--- src/rtl/ama_riscv_mem_arbiter.sv ---
// ama_riscv_mem_arbiter: round-robin core/host arbiter for one sync memory port with host burst lock
//   ports: clk, rst (sync, active-high)
//          c_req/c_we/c_addr/c_wdata -> c_gnt/c_stall/c_rvalid/c_rdata  (core)
//          h_req/h_we/h_addr/h_wdata/h_lock -> h_gnt/h_rvalid/h_rdata   (host)
//          mem_en/mem_we/mem_addr/mem_wdata -> memory, mem_rdata <- memory (1-cycle read latency)
module ama_riscv_mem_arbiter #(
  parameter int ADDR_W = 14,
  parameter int DATA_W = 32,
  parameter int MAX_LOCK = 16
) (
  input  logic                clk,
  input  logic                rst,
  input  logic                c_req,
  input  logic [DATA_W/8-1:0] c_we,
  input  logic [ADDR_W-1:0]   c_addr,
  input  logic [DATA_W-1:0]   c_wdata,
  output logic                c_gnt,
  output logic                c_stall,
  output logic                c_rvalid,
  output logic [DATA_W-1:0]   c_rdata,
  input  logic                h_req,
  input  logic [DATA_W/8-1:0] h_we,
  input  logic [ADDR_W-1:0]   h_addr,
  input  logic [DATA_W-1:0]   h_wdata,
  input  logic                h_lock,
  output logic                h_gnt,
  output logic                h_rvalid,
  output logic [DATA_W-1:0]   h_rdata,
  output logic                mem_en,
  output logic [DATA_W/8-1:0] mem_we,
  output logic [ADDR_W-1:0]   mem_addr,
  output logic [DATA_W-1:0]   mem_wdata,
  input  logic [DATA_W-1:0]   mem_rdata
);
  localparam int CNT_W = $clog2(MAX_LOCK + 1);
  typedef enum logic {IDLE, LOCKED} state_t;
  state_t           state;
  logic             last_gnt;
  logic [CNT_W-1:0] lock_cnt;
  logic [1:0]       rd_owner_q;
  logic             lock_last;
  // last_gnt: 1 = host won last, so the core wins the next tie
  always_comb begin
    c_gnt     = !rst && state == IDLE && c_req && (!h_req || last_gnt);
    h_gnt     = !rst && h_req && (state == LOCKED || !c_req || !last_gnt);
    c_stall   = c_req && !c_gnt;
    mem_en    = c_gnt || h_gnt;
    mem_we    = c_gnt ? c_we : h_gnt ? h_we : '0;
    mem_addr  = c_gnt ? c_addr : h_gnt ? h_addr : '0;
    mem_wdata = c_gnt ? c_wdata : h_gnt ? h_wdata : '0;
    c_rvalid  = !rst && rd_owner_q[0];
    h_rvalid  = !rst && rd_owner_q[1];
    c_rdata   = c_rvalid ? mem_rdata : '0;
    h_rdata   = h_rvalid ? mem_rdata : '0;
    // the lock-entry grant counts as the first held cycle, so the final LOCKED cycle sees MAX_LOCK-1
    lock_last = lock_cnt >= CNT_W'(MAX_LOCK - 1);
  end
  always_ff @(posedge clk) begin
    if (rst) begin
      state      <= IDLE;
      last_gnt   <= 1'b1;
      lock_cnt   <= '0;
      rd_owner_q <= '0;
    end else begin
      rd_owner_q <= {h_gnt && h_we == '0, c_gnt && c_we == '0};
      if (c_gnt) last_gnt <= 1'b0;
      else if (h_gnt) last_gnt <= 1'b1;
      if (state == IDLE && h_gnt && h_lock) begin
        state    <= LOCKED;
        lock_cnt <= CNT_W'(1);
      end else if (state == LOCKED) begin
        if (!h_lock || lock_last) begin
          state    <= IDLE;
          lock_cnt <= '0;
          last_gnt <= 1'b1;
        end else begin
          lock_cnt <= lock_cnt + 1'b1;
        end
      end
    end
  end
endmodule
--- config.mk ---
export PLATFORM = ihp-sg13g2
export DESIGN_NAME = ama_riscv_mem_arbiter
export DESIGN_NICKNAME = d
export VERILOG_FILES = /design/src/rtl/ama_riscv_mem_arbiter.sv
export SDC_FILE = /design/constraint.sdc
export NUM_CORES = 1
export LEC_CHECK = 0
export BUFFER_PORTS_ARGS = -buffer_cell sg13g2_buf_2
export CAP_MARGIN = 0
export CORE_ASPECT_RATIO = 0.7
export CORE_UTILIZATION = 30
export CTS_CLUSTER_DIAMETER = 100
export DETAILED_ROUTE_END_ITERATION = 7
export PLACE_DENSITY = 0.72
export SLEW_MARGIN = 20
export SYNTH_ARGS = -nofsm -noshare
export SYNTH_HDL_FRONTEND = slang
export SYNTH_SLANG_ARGS = --single-unit
--- constraint.sdc ---
create_clock -name clk -period 1.5 [get_ports clk]
set_input_delay 0.3 -clock clk [delete_from_list [all_inputs] [get_ports clk]]
set_output_delay 0.3 -clock clk [all_outputs]
set_load 0.005 [all_outputs]
After elaboration in Yosys (flattened, before gate mapping)
Index checks and enable logic that the tools add are counted.
{ "classes": {"div_mod_pow": 0, "shift": 0, "n_reduce_logical": 27, "n_mux": 19, "n_lt_le_gt_ge": 1, "n_bitwise": 1, "multipliers": 0, "addsub": 1, "n_eq_ne": 0} }
{ "op_table": {"columns": ["cell", "count"], "rows": [
  ["2-to-1 mux 32 bit", 4],
  ["2-to-1 mux 14 bit", 2],
  ["logical AND 1 bit", 12],
  ["2-to-1 mux 1 bit", 10],
  ["zero test 4 bit", 2],
  ["2-to-1 mux 4 bit", 2],
  ["zero test 1 bit", 6],
  ["adder 5 x 1 -> 5 bit (second input constant)", 1],
  ["greater-or-equal comparator 5 x 4 -> 1 bit (second input constant)", 1],
  ["logical OR 1 bit", 5],
  ["2-to-1 mux 5 bit", 1],
  ["nonzero test 2 bit", 1],
  ["OR reduction 2 bit", 1],
  ["NOT 1 bit", 1]
]} }
{ "word_totals": {"romBits": 0, "wordCells": 54, "mem_count": 0, "ff_bits": 9, "out_inout_bits": 120, "in_bits": 137, "latch_bits": 0, "ramBits": 0} }

Longest topological paths before layout
Gate-level depths: netlist of run 1.
{ "depth": {"word_depth": 9, "mapped_depth": 6, "mapped_depth_nobuf": 4} }

Worst setup path before layout of run 1
No wires, ideal clock.
{ "synth_path": {"path_type": "input port to output port", "startpoint": "input rst", "endpoint": "output mem_addr[0]", "setup_slack_ns": 0.378, "arrival_time_ns": 0.822, "path_stages": 6, "n_path_buf": 2, "cell_sequence": "or2_1 -> nor3_2 -> buf_8 -> buf_16 -> nand2_2 -> o21ai_1"} }
{ "synth_via": {"elab_chain_len": 5, "word_cells_on_any_way": 8} }
{ "synth_lines": {"columns": ["item", "line_no", "source"], "rows": [
  ["start: declaration", "12", "input logic rst,"],
  ["zero test 1 bit (*)", "44, 45", null],
  ["logical AND 1 bit, on equally long branches (2 in a row)", "45, 44", null],
  ["2-to-1 mux 14 bit or logical AND 1 bit (tied branches)", "49, 44", null],
  ["2-to-1 mux 14 bit (*)", "49", "mem_addr = c_gnt ? c_addr : h_gnt ? h_addr : '0;"],
  ["end: declaration", "31", "output logic [ADDR_W-1:0] mem_addr,"]
]} }
Every way passes the cells marked *; elsewhere a longest branch is shown, timed or not.

Worst setup path after layout of run 1
{ "layout_path": {"startpoint": "input rst", "endpoint": "output mem_wdata[15]"} }
{ "layout_via": {"elab_chain_len": 5, "word_cells_on_any_way": 8} }
{ "layout_lines": {"columns": ["item", "line_no", "source"], "rows": [
  ["zero test 1 bit (*)", "44, 45", null],
  ["logical AND 1 bit, on equally long branches (2 in a row)", "45, 44", null],
  ["2-to-1 mux 32 bit or logical AND 1 bit (tied branches)", "50, 44", null],
  ["2-to-1 mux 32 bit (*)", "50", "mem_wdata = c_gnt ? c_wdata : h_gnt ? h_wdata : '0;"],
  ["end: declaration", "32", "output logic [DATA_W-1:0] mem_wdata,"]
]} }
Marked as above.

==> results by stage, run 1 <==
Finish:
- The layout overhead on the synthesized area is 81.0%.
- The repair_antennas step left the layout with diodes totalling 0.
- Counting the fill cells in the layout gives 626.
- The number of nets in the final layout is 718.
- Measured on the finished design, the core utilization comes to 0.559.
- The share of final-layout standard cells stronger than drive strength 1 is 0.575.

Worst setup path:
- Along the worst path, the maximum fanout reaches 8.
- The type of the worst setup path is in2out.
- The endpoint class of the critical path is a primary output.
- The family of cells with the greatest summed delay on the critical path is buffers and inverters.
- Walking the worst path, the cells encountered are buf_2 > or2_1 > nor3_2 > buf_8 > buf_8 > buf_8 > buf_2 > nand2_2 > o21ai_1 > buf_2.
- The required time of the critical path is 1.20 ns.
- The critical path data arrival time is 1.15 ns.
- The cell with the largest stage delay on the worst path is sg13g2_or2_1.
- The maximum cell stage delay along the critical path is 0.13 ns.
- Setup slack on the worst reg-to-reg path comes out at between 0.5 and 0.6 ns.
- The number of buffers and inverters on the critical path is 6.
- The category of the worst setup path launch point is an input pin.

Route:
- The detailed-route DRC error count is 0.
- The length of the first detailed-routing pass in iterations is 4.
- The routed design has about 14 mm of wire.
- The number of vias per cell after detailed routing is between 4 and 5.
- Across all layers, the routed design uses about 2600 vias.
- The post-route antenna net violation count is 0.
- The first routing iteration left 71 violations.
- The routed wire length per instance is 23.4 µm.

Timing:
- Setup repair after global routing could not meet its margin everywhere.
- The shortest period the worst path allows is 1.45 ns.
- The fmax is 0.691 GHz.
- Measured against its own limit, the worst slew margin works out to 0.908.
- The final count of pins violating max slew is 0.
- The final cycle utilization of the critical path is 0.964.
- The number of hold violations in the final report came to 0.
- Setup violations remaining at the end of the flow were counted as 0.
- The transition time at the pin with the least slew margin is 0.231 ns.
- The max-fanout violation count is 0.
- Clock skew on the completed layout was measured at 0.00111 ns.

Pwr:
- The internal power of the cells totals roughly 600 µW.
- Of the total power, the share spent switching nets is 0.277.
- The share of power burned in registers is 0.359.
- Summed over all nets, the switching power comes to 230 µW.
- The design draws 833 µW.
- The share of total power dissipated in combinational logic is 0.494.
- The worst supply voltage drop on vdd is 0.00221 V.
- The cell area power density is 148 nW/µm².
- The power share of the clock group is 0.147.
- The leakage component of the power is 0.319 µW.

Synth:
- The per-instance average area after synthesis is between 10 and 15 µm².
- The synthesized netlist contains 24 unique library cells.
- The synthesized netlist cell count is 290.
- The simple-gate share of the synthesized area is 0.452.
- By area the synthesized netlist is led by sg13g2_and2_1, sg13g2_nand2_2, sg13g2_o21ai_1.
- The mapped netlist covers 3110 µm².
- The main combinational cell family by area after synthesis is simple AND/OR/NAND/NOR gates.
- The cell type with the highest aggregate area in the netlist is sg13g2_and2_1.
- Synthesis inferred 8 register bits.
- The portion of synthesized area spent on multiplexers is 0.
- The fraction of synthesized cell area taken by the top area cell type is 0.193.
- The share of the Yosys chip area taken by registers is 0.126.
- For this run, the number of Yosys warnings is 1.
- The area fraction in compound gates after synthesis is 0.180.
- Of the total synthesized cell area, the portion taken by XOR and XNOR cells is 0.

CTS:
- Counting the buffers created by CTS gives 3.
- The root cell of the clock tree is sg13g2_buf_4.
- The number of sinks handled by clock tree synthesis is 8.
- The later pin in the worst-skew pair is clocked with a latency of 0.16 ns.
- The maximum number of buffers from clock root to sink is 2.
- The hold buffer count at cts is 0.
- The clock tree from TritonCTS is built.
- CTS built an H-tree with a depth of 1.
- After clock tree synthesis, the clock-pin slew on the worst setup and hold paths is approximately 0.040 ns.

Die:
- The area of the core region is ~10000 µm².
- The height of the die is 120 µm.
- The tap cell count is 0.
- The placement row count is 22.
- In this run the horizontal extent of the chip is 157 µm.
- The initial core utilization is 0.309.
- The area enclosed by the die boundary is 18800 µm².
- In this run the count of I/O pins placed on the die edge is ~260.

Job:
- The count of maximum capacitance violations is 0.

Placement:
- The count of buffers added on input and output ports is between 200 and 300.
- The final estimated routing congestion in global placement is 0.643.
- The final HPWL from detailed placement is 12.4 mm.

GRT:
- Entering global routing, the biggest net connects 9 pins.
- The first global-routing pass estimated 18.6 mm of wire.
- For this run, the total global-route usage over all layers was measured as 0.0882.
- After global routing the overflow that remains totals 0.
- The number of global-route vias before repair came to 2599.
- The initial antenna violation count is 0.

Outcome:
- The flow ran to the end, and the final reports show no timing, DRC or antenna violations.

Worst hold path:
- The worst hold path class is reg2reg.
[cell usage after synthesis, drive strengths merged]
| library cell | number |
|---|---|
| nand2b | 3 |
| buf | 20 |
| a21o | 4 |
| a21oi | 1 |
| or2 | 1 |
| nor2b | 6 |
| and3 | 1 |
| o21ai | 54 |
| and2 | 66 |
| tiehi | 1 |
| nor4 | 3 |
| a22oi | 1 |
| inv | 55 |
| nand3b | 1 |
| nor2 | 3 |
| nor3 | 5 |
| nand2 | 57 |
| dfrbpq | 8 |
[path summary, 6_finish.rpt]
kind               start            end  cells after the start
max                  rst  mem_wdata[15]                     10
min          lock_cnt[3]    lock_cnt[3]                      1
max reg2reg        state    lock_cnt[2]                      5
min reg2reg  lock_cnt[3]    lock_cnt[3]                      1
[sequential cells by signal, summed over array words and instances (netlist names)]
signal,cells
state,1
lock_cnt,4
rd_owner_q,2
last_gnt,1
[layout make-up]
type | count | area, µm² | area share
tie cells | 8 | 58.1 | 0.0103
flip-flops and latches | 8 | 394 | 0.0700
clock buffers | 3 | 43.5 | 0.00775
repair buffers | 299 | 2860 | 0.508
multi-input cells | 206 | 1970 | 0.351
inverters | 55 | 299 | 0.0533
[layer usage]
layer,up-vias,routed length [µm],GRT usage
Metal1,1449,-,-
Metal2,1097,6320,0.196
Metal3,21,7090,0.160
Metal4,0,167,0
Metal5,-,0,0
[cells by family after synthesis]
| logic type | Yosys count |
|---|---|
| buffers and inverters | 75 |
| other | 1 |
| DFF | 8 |
| and+or+nand+nor | 146 |
| AOI/OAI and AO/OA | 60 |
[power by group through the flow]
stage	Sequential, µW	Combinational, µW	Clock (µW)
after floorplan	301	176	0
after global placement	302	381	0
after detailed placement	302	390	0
after CTS	299	396	126
after global routing	299	448	137
final	299	411	122
[what timing repair did]
action                                  CTS  global route
endpoints found under the setup margin   22            47
pin swaps                                 1             3
endpoints found under the hold margin     0             0
setup buffers                             2             2
gates resized for setup                   6            17
[placed cells by master, fill, tap and decap left out, drive strengths merged]
master,n
nand2,57
inv,55
nor3,5
a21o,4
nand3b,1
o21ai,54
dfrbpq,8
tiehi,8
nand2b,3
nor2,3
nor4,3
and3,1
a21oi,1
buf,302
nor2b,6
and2,66
or2,1
a22oi,1
[through the flow]
step                      setup TNS [ns]  cells  cell area [µm²]  setup WS (ns)  hold WS [ns]
after detailed placement          -0.724    572             5450         -0.126         0.317
final                                  0    579             5620         0.0535         0.325
after global routing            -0.00251    579             5620       -0.00229         0.326
after CTS                       -0.00127    577             5520      -0.000778         0.325
after global placement                 0    570             5430         0.0472         0.316
after floorplan                        0    297             3160          0.378         0.297
Power figures use the tool's default switching activity.
==> inputs of run 2 (changes only) <==
CORE_UTILIZATION = 38   (was 30)
PLACE_DENSITY = 0.89   (was 0.72)
==> run 2 against run 1 <==
Effect of this change: core utilization is 14 points higher; power is 3.4% lower; fmax is 0.37% lower; clock power hardly changed; non-clock buffer count is 8 lower; combinational power is 6.3% lower; sequential cell count stayed put; sequential share of layout area is 0.22 points higher; hold slack hardly changed; critical endpoint is now mem_we[0]; largest cell class unchanged.
==> results by stage, run 2 (synthesis gave the netlist of run 1 again) <==
Finish:
- The library cell used most frequently in the layout, excluding fill and tap cells, is sg13g2_buf_2.
- The library cells used most frequently in the layout, excluding fill and tap cells, are sg13g2_buf_2, sg13g2_and2_1, sg13g2_inv_1, sg13g2_o21ai_1, sg13g2_nand2_2.
- More flip-flops sit in one register than any other, and that register is lock_cnt.
- The flip-flop count of the largest register, all copies and words added is 4 (unchanged).
- The number of antenna repair diodes was 0 (unchanged).
- The number of nets in the final layout was 710 (-1.1%).
- The number of filler instances in the final layout came to 406 (-35%).
- From synthesis to final layout, the design area changed by 74.7%.
- In the final layout, the registers with the most flip-flops are lock_cnt (4), rd_owner_q (2).
- The final standard cell count with taps included and fillers excluded came to 571 (-1.4%).
- The total non-filler cell area in the finished layout came to 5430 µm² (-3.5%).
- The share of final-layout standard cells stronger than drive strength 1 is 0.566 (-0.00946).

GRT:
- The global routing stage identified its most utilized layer as Metal2.
- The Metal2 routing resource usage after global routing is 0.252 (+0.0558).
- The Metal4 track utilization from global routing is 0.00375 (+0.00375).
- The number of global-route vias before repair is 2664 (+2.5%).
- The global-route wire length before repair is 19.1 mm (+3.1%).
- The fraction of Metal3 tracks used by global routing was 0.187 (+0.0264).
- The initial antenna violation count is 0 (unchanged).
- The largest net degree at the start of global routing is 9 (unchanged).
- The total congestion overflow is 0 (unchanged).
- The total routing usage reported by global routing is 0.109 (+0.0207).

Route:
- The post-route antenna net violation count came to 0 (unchanged).
- The total via count after detailed routing was 2628 (+2.4%).
- The detailed-route DRC error count is 0 (unchanged).
- The length of the first detailed-routing pass in iterations is 4 (unchanged).
- The number of violations reported at the end of detailed-routing iteration 0 is 124 (+75%).
- The post-detailed-routing wire length is 14.0 mm (+2.9%).
- The routed wire length per instance was 24.5 µm (+4.4%).
- The number of vias per cell after detailed routing was 4.60 (+3.8%).

Timing:
- The final worst clock skew is 0.000406 ns (-0.000703 ns).
- The final cycle utilization of the critical path was 0.968 (+0.00354).
- The shortest period the worst path allows is 1.45 ns (+0.00531 ns).
- The number of hold violations in the final report was 0 (unchanged).
- The worst slew slack as a fraction of its limit is 0.919 (+0.0116).
- The number of setup violations in the final report was 0 (unchanged).
- The fmax is 0.689 GHz (-0.37%).
- The final count of pins violating max slew is 0 (unchanged).
- The transition time at the pin with the least slew margin is 0.202 ns (-0.0290 ns).
- The final-layout setup total negative slack is 0 ns (unchanged).
- The max-fanout violation count is 0 (unchanged).

Worst setup path:
- STA classifies the critical path endpoint as a primary output.
- The critical path is of the reg2out type.
- STA classifies the critical path startpoint as a flip-flop.
- The critical path data arrival time is 1.15 ns (about the same).
- The required time of the critical path came to 1.20 ns (about the same).
- The highest net fanout along the worst path is 8 (unchanged).

CTS:
- The post-CTS clock slew at the launch and capture registers of the worst setup and hold paths was 0.04 ns (about the same).
- The number of sinks handled by clock tree synthesis is 8 (unchanged).
- The hold buffer count at cts is 0 (unchanged).
- The maximum level of the CTS H-tree was 1 (unchanged).
- The clock buffer count from CTS is 3 (unchanged).
- The clock tree from TritonCTS is built.
- The maximum number of buffers from clock root to sink was 2 (unchanged).
- The tree is rooted in a sg13g2_buf_4.
- The clock latency reported for the late side of the worst-skew pair was 0.16 ns (about the same).

Outcome:
- The run finished with clean final reports.

Die:
- The total I/O pin count is 257 (unchanged).
- The initial core utilization is 0.402 (+0.0935).
- The area of the core region came to 7720 µm² (-23%).
- The placement row count is 19 (-14%).
- The tap cell count is 0 (unchanged).
- The area enclosed by the die boundary is 15800 µm² (-16%).
- The height of the die was 111 µm (-7.9%).
- The overall die width came to 143 µm (-8.7%).

Pwr:
- The total power is 804 µW (-3.4%).
- The leakage component of the power is 0.187 µW (-41%).
- The cell area power density is 148 nW/µm² (about the same).
- The worst supply voltage drop on vdd is 0.00232 V (+5.4%).

Placement:
- The final HPWL from detailed placement is 12.8 mm (+2.6%).
- The total cell area at the placement stage is 5320 µm² (-2.4%).
- The final estimated routing congestion in global placement was 0.639 (-0.61%).
- The number of buffers added on ports was 256 (unchanged).
- The number of placed instances with taps included is 565 (-1.2%).

Worst hold path:
- The worst hold path class is reg2reg.

Job:
- The count of maximum capacitance violations is 0 (unchanged).
[run 2: cell count changes in the layout (fill, tap and decap cells not counted), sizes merged]
| cell | delta |
|---|---|
| buf | -8 |
[run 2: where the power goes]
group	internal [µW]	total, µW	switching (µW)
Sequential	295	299	4.13
Combinational	209	385	176
Clock	73.0	120	47.2
Total	577	804	227
[run 2: critical path, cell delays in order, from the launching register on]
cell             delay [ns]
sg13g2_dfrbpq_1        0.21
sg13g2_or2_1           0.16
sg13g2_nor3_2          0.14
sg13g2_buf_2           0.13
sg13g2_buf_4           0.13
sg13g2_nand2_1         0.07
sg13g2_o21ai_1         0.05
sg13g2_buf_2           0.10
[run 2: what timing repair did]
action	in CTS	in global routing
gates resized for setup	0	11
setup endpoints to repair	0	41
endpoints found under the hold margin	0	0
setup buffers	0	3
[run 2: metrics by stage]
step | utilization | worst slack (ns) | hold WS, ns
after floorplan | - | 0.378 | 0.297
after global placement | 0.688 | 0.0725 | 0.312
after detailed placement | 0.688 | 0.0258 | 0.318
after CTS | 0.694 | 0.0221 | 0.327
after global routing | 0.703 | -0.0231 | 0.335
final | 0.703 | 0.0482 | 0.326
[run 2: final cells by class]
cell class | instances | area, µm² | share of cell area
Timing Repair Buffer | 291 | 2670 | 0.492
Inverter | 55 | 299 | 0.0552
Clock buffer | 3 | 43.5 | 0.00802
Multi-Input combinational cell | 206 | 1960 | 0.362
Sequential cell | 8 | 392 | 0.0722
Tie cell | 8 | 58.1 | 0.0107
[run 2: worst paths after layout]
check,slack [ns],end,cells past startpoint,startpoint
max reg2reg,0.52,rd_owner_q[0],5,state
min,0.33,lock_cnt[3],1,lock_cnt[3]
min reg2reg,0.33,lock_cnt[3],1,lock_cnt[3]
max,0.05,mem_we[0],7,state
[run 2: routing by layer]
layer	part of all wire	wire length, µm
Metal2	0.49	6800
Metal3	0.49	6860
Metal4	0.022	314
Metal5	0	0
==> inputs of run 3 (changes only) <==
PLACE_DENSITY = 0.95   (was 0.89)
==> run 3 against run 2 <==
Effect of this change: routed wire length about the same; sequential cell count is the same; hold slack got worse by 0.0026 ns; sequential power about the same; clock skew is 0.0017 ns higher; largest cell class unchanged; largest power group unchanged; highest routed layer is now Metal5.
==> results by stage, run 3 (synthesis gave the netlist of run 1 again) <==
Die:
- The overall die width is 143 µm (unchanged).
- The area of the core region is 7720 µm² (unchanged).
- The placement row count is 19 (unchanged).
- The height of the die is 111 µm (unchanged).
- The total I/O pin count came to 257 (unchanged).
- The initial core utilization was 0.402 (unchanged).
- The area enclosed by the die boundary is 15800 µm² (unchanged).
- The tap cell count is 0 (unchanged).

Worst setup path:
- The critical path is of the in2out type.
- For this design, the slowest cell found on the critical path is sg13g2_nor3_2.
- The endpoint class of the critical path is a primary output.
- The required time of the critical path is 1.20 ns (about the same).
- The category of the worst setup path launch point is an input pin.
- The length in cells of the worst reg-to-reg path was 5 (unchanged).
- The signal on the critical path passes through buf_2 > or2_1 > nor3_2 > buf_8 > buf_4 > nand2_2 > o21ai_1 > buf_2.
- The highest net fanout along the worst path is 8 (unchanged).
- The critical path data arrival time was 1.13 ns (-0.02 ns).
- The endpoint of the most critical register-to-register path is rd_owner_q[1].
- The setup slack of the most critical reg-to-reg path is 0.62 ns (+0.10 ns).
- In this run the critical register-to-register path is launched from last_gnt.
- The cell that appears most often on the critical path is sg13g2_buf_2.
- The maximum cell stage delay along the critical path was 0.15 ns (-0.06 ns).

Finish:
- Leaving out fill and tap cells, the most frequent cell in the layout is sg13g2_buf_2.
- In the layout the commonest cells are sg13g2_buf_2, sg13g2_and2_1, sg13g2_inv_1, sg13g2_o21ai_1, sg13g2_nand2_2.
- The number of filler instances in the final layout is 386 (-4.9%).
- lock_cnt holds more flip-flops than any other register.
- The total area of sequential cells is 394 µm² (+0.46%).
- The final standard cell count with taps included and fillers excluded is 578 (+1.2%).
- The largest registers in the layout are lock_cnt (4), rd_owner_q (2).
- The total non-filler cell area in the finished layout is 5470 µm² (+0.87%).
- The flip-flop count of the largest register, all copies and words added is 4 (unchanged).
- The final core utilization is 0.709 (+0.00611).
- The multi-input gate area in the final layout is 1970 µm² (+0.55%).
- The layout overhead on the synthesized area is 76.2%.
- The number of nets in the final layout is 717 (+0.99%).
- The share of final-layout standard cells stronger than drive strength 1 is 0.566 (about the same).
- The number of antenna repair diodes is 0 (unchanged).

Timing:
- The transition time at the pin with the least slew margin is 0.199 ns (-0.00246 ns).
- The max-fanout violation count is 0 (unchanged).
- The final worst clock skew is 0.00210 ns (+0.00169 ns).
- The number of hold violations in the final report is 0 (unchanged).
- The shortest period the worst path allows is 1.43 ns (-0.0203 ns).
- The final cycle utilization of the critical path was 0.954 (-0.0136).
- The fmax is 0.699 GHz (+1.4%).
- The final-layout setup total negative slack came to 0 ns (unchanged).
- The final count of pins violating max slew came to 0 (unchanged).
- The number of setup violations in the final report is 0 (unchanged).
- The worst slew slack as a fraction of its limit is 0.920 (+0.000982).
- The final hold slack is 0.323 ns (-0.00259 ns).

GRT:
- The initial antenna violation count is 0 (unchanged).
- The largest net degree at the start of global routing came to 9 (unchanged).
- The total routing usage reported by global routing came to 0.109 (+0.000319).
- The total congestion overflow is 0 (unchanged).
- The number of global-route vias before repair is 2642 (-0.83%).
- The global-route wire length before repair is 19.4 mm (+1.5%).

Worst hold path:
- In this run the worst hold path is classified as reg2reg.
- The worst hold path terminates at lock_cnt[3].
- The cell count of the worst hold path is 1 (unchanged).
- In this run the most critical hold path is launched from lock_cnt[3].

Placement:
- The total cell area at the placement stage is 5320 µm² (+0.10%).
- The number of placed instances with taps included is 567 (+0.35%).
- The number of buffers added on ports was 256 (unchanged).
- The final estimated routing congestion in global placement is 0.643 (+0.75%).
- The final HPWL from detailed placement was 12.7 mm (-0.74%).

Route:
- The number of vias per cell after detailed routing is 4.64 (+0.78%).
- The routed wire length per instance is 24.2 µm (-1.3%).
- The detailed-route DRC error count is 0 (unchanged).
- The post-detailed-routing wire length is 14.0 mm (about the same).
- The post-route antenna net violation count was 0 (unchanged).
- The total via count after detailed routing came to 2681 (+2.0%).
- The length of the first detailed-routing pass in iterations is 4 (unchanged).
- The number of violations reported at the end of detailed-routing iteration 0 is 141 (+14%).

CTS:
- The post-CTS clock slew at the launch and capture registers of the worst setup and hold paths is 0.04 ns (about the same).
- The maximum level of the CTS H-tree was 1 (unchanged).
- The clock latency reported for the late side of the worst-skew pair came to 0.16 ns (about the same).
- The maximum number of buffers from clock root to sink is 2 (unchanged).
- The number of sinks handled by clock tree synthesis is 8 (unchanged).
- The clock buffer count from CTS is 3 (unchanged).
- The cell sitting at the root of the clock tree is a sg13g2_buf_4.
- The clock tree from TritonCTS is built.

Pwr:
- The cell area power density is 148 nW/µm² (-0.45%).
- The worst supply voltage drop on vdd is 0.00430 V (+85%).
- The leakage component of the power is 0.189 µW (+0.79%).

Outcome:
- The run finished with clean final reports.

Job:
- The count of maximum capacitance violations is 0 (unchanged).
-- run 3: worst max path at each step --
stage                     start      endpoint  slack, ns  cells past startpoint
final                       rst  mem_wdata[5]       0.07                      8
after CTS                 state  mem_wdata[5]      0.007                      7
after global routing      state  mem_wdata[5]     -0.003                      7
after detailed placement    rst     mem_we[3]       0.02                      8
after floorplan             rst   mem_addr[0]       0.38                      6
after global placement      rst     mem_we[3]       0.04                      8
-- run 3: worst max-delay path, delay by kind of cell --
kind	cells	cell delay, ns
AOI/OAI and AO/OA	1	0.06
buffers and inverters	4	0.42
and+or+nand+nor	3	0.35
-- run 3: routing by layer --
| layer | global-route usage | wire length [µm] |
|---|---|---|
| Metal2 | 0.260 | 6770 |
| Metal3 | 0.183 | 6650 |
| Metal4 | 0.00144 | 511 |
| Metal5 | 0 | 34 |
-- run 3: area by class of cell --
type                       instances  area share
multi-input combinational        206       0.361
inverter                          55      0.0547
clock buffer                       3     0.00795
tie                                8      0.0106
timing repair buffer             298       0.494
sequential                         8      0.0719
-- run 3: metrics by stage --
step                setup WS, ns  total power (µW)
floorplan                  0.378               476
global placement          0.0362               659
detailed placement        0.0193               674
CTS                      0.00716               796
global route            -0.00314               855
finish                    0.0685               807
-- run 3: report_power, final --
part | internal (µW) | switching [µW] | total (µW)
sequential | 295 | 4.52 | 300
combinational | 210 | 177 | 388
clock | 73.0 | 47.0 | 120
total | 579 | 229 | 807
-- run 3: what timing repair did --
item | 4_1_cts | 5_1_grt
setup buffers | 0 | 8
pin swaps | 0 | 3
gates cloned | 0 | 0
resized for setup | 2 | 13
endpoints found under the setup margin | 6 | 52
hold buffers | 0 | 0
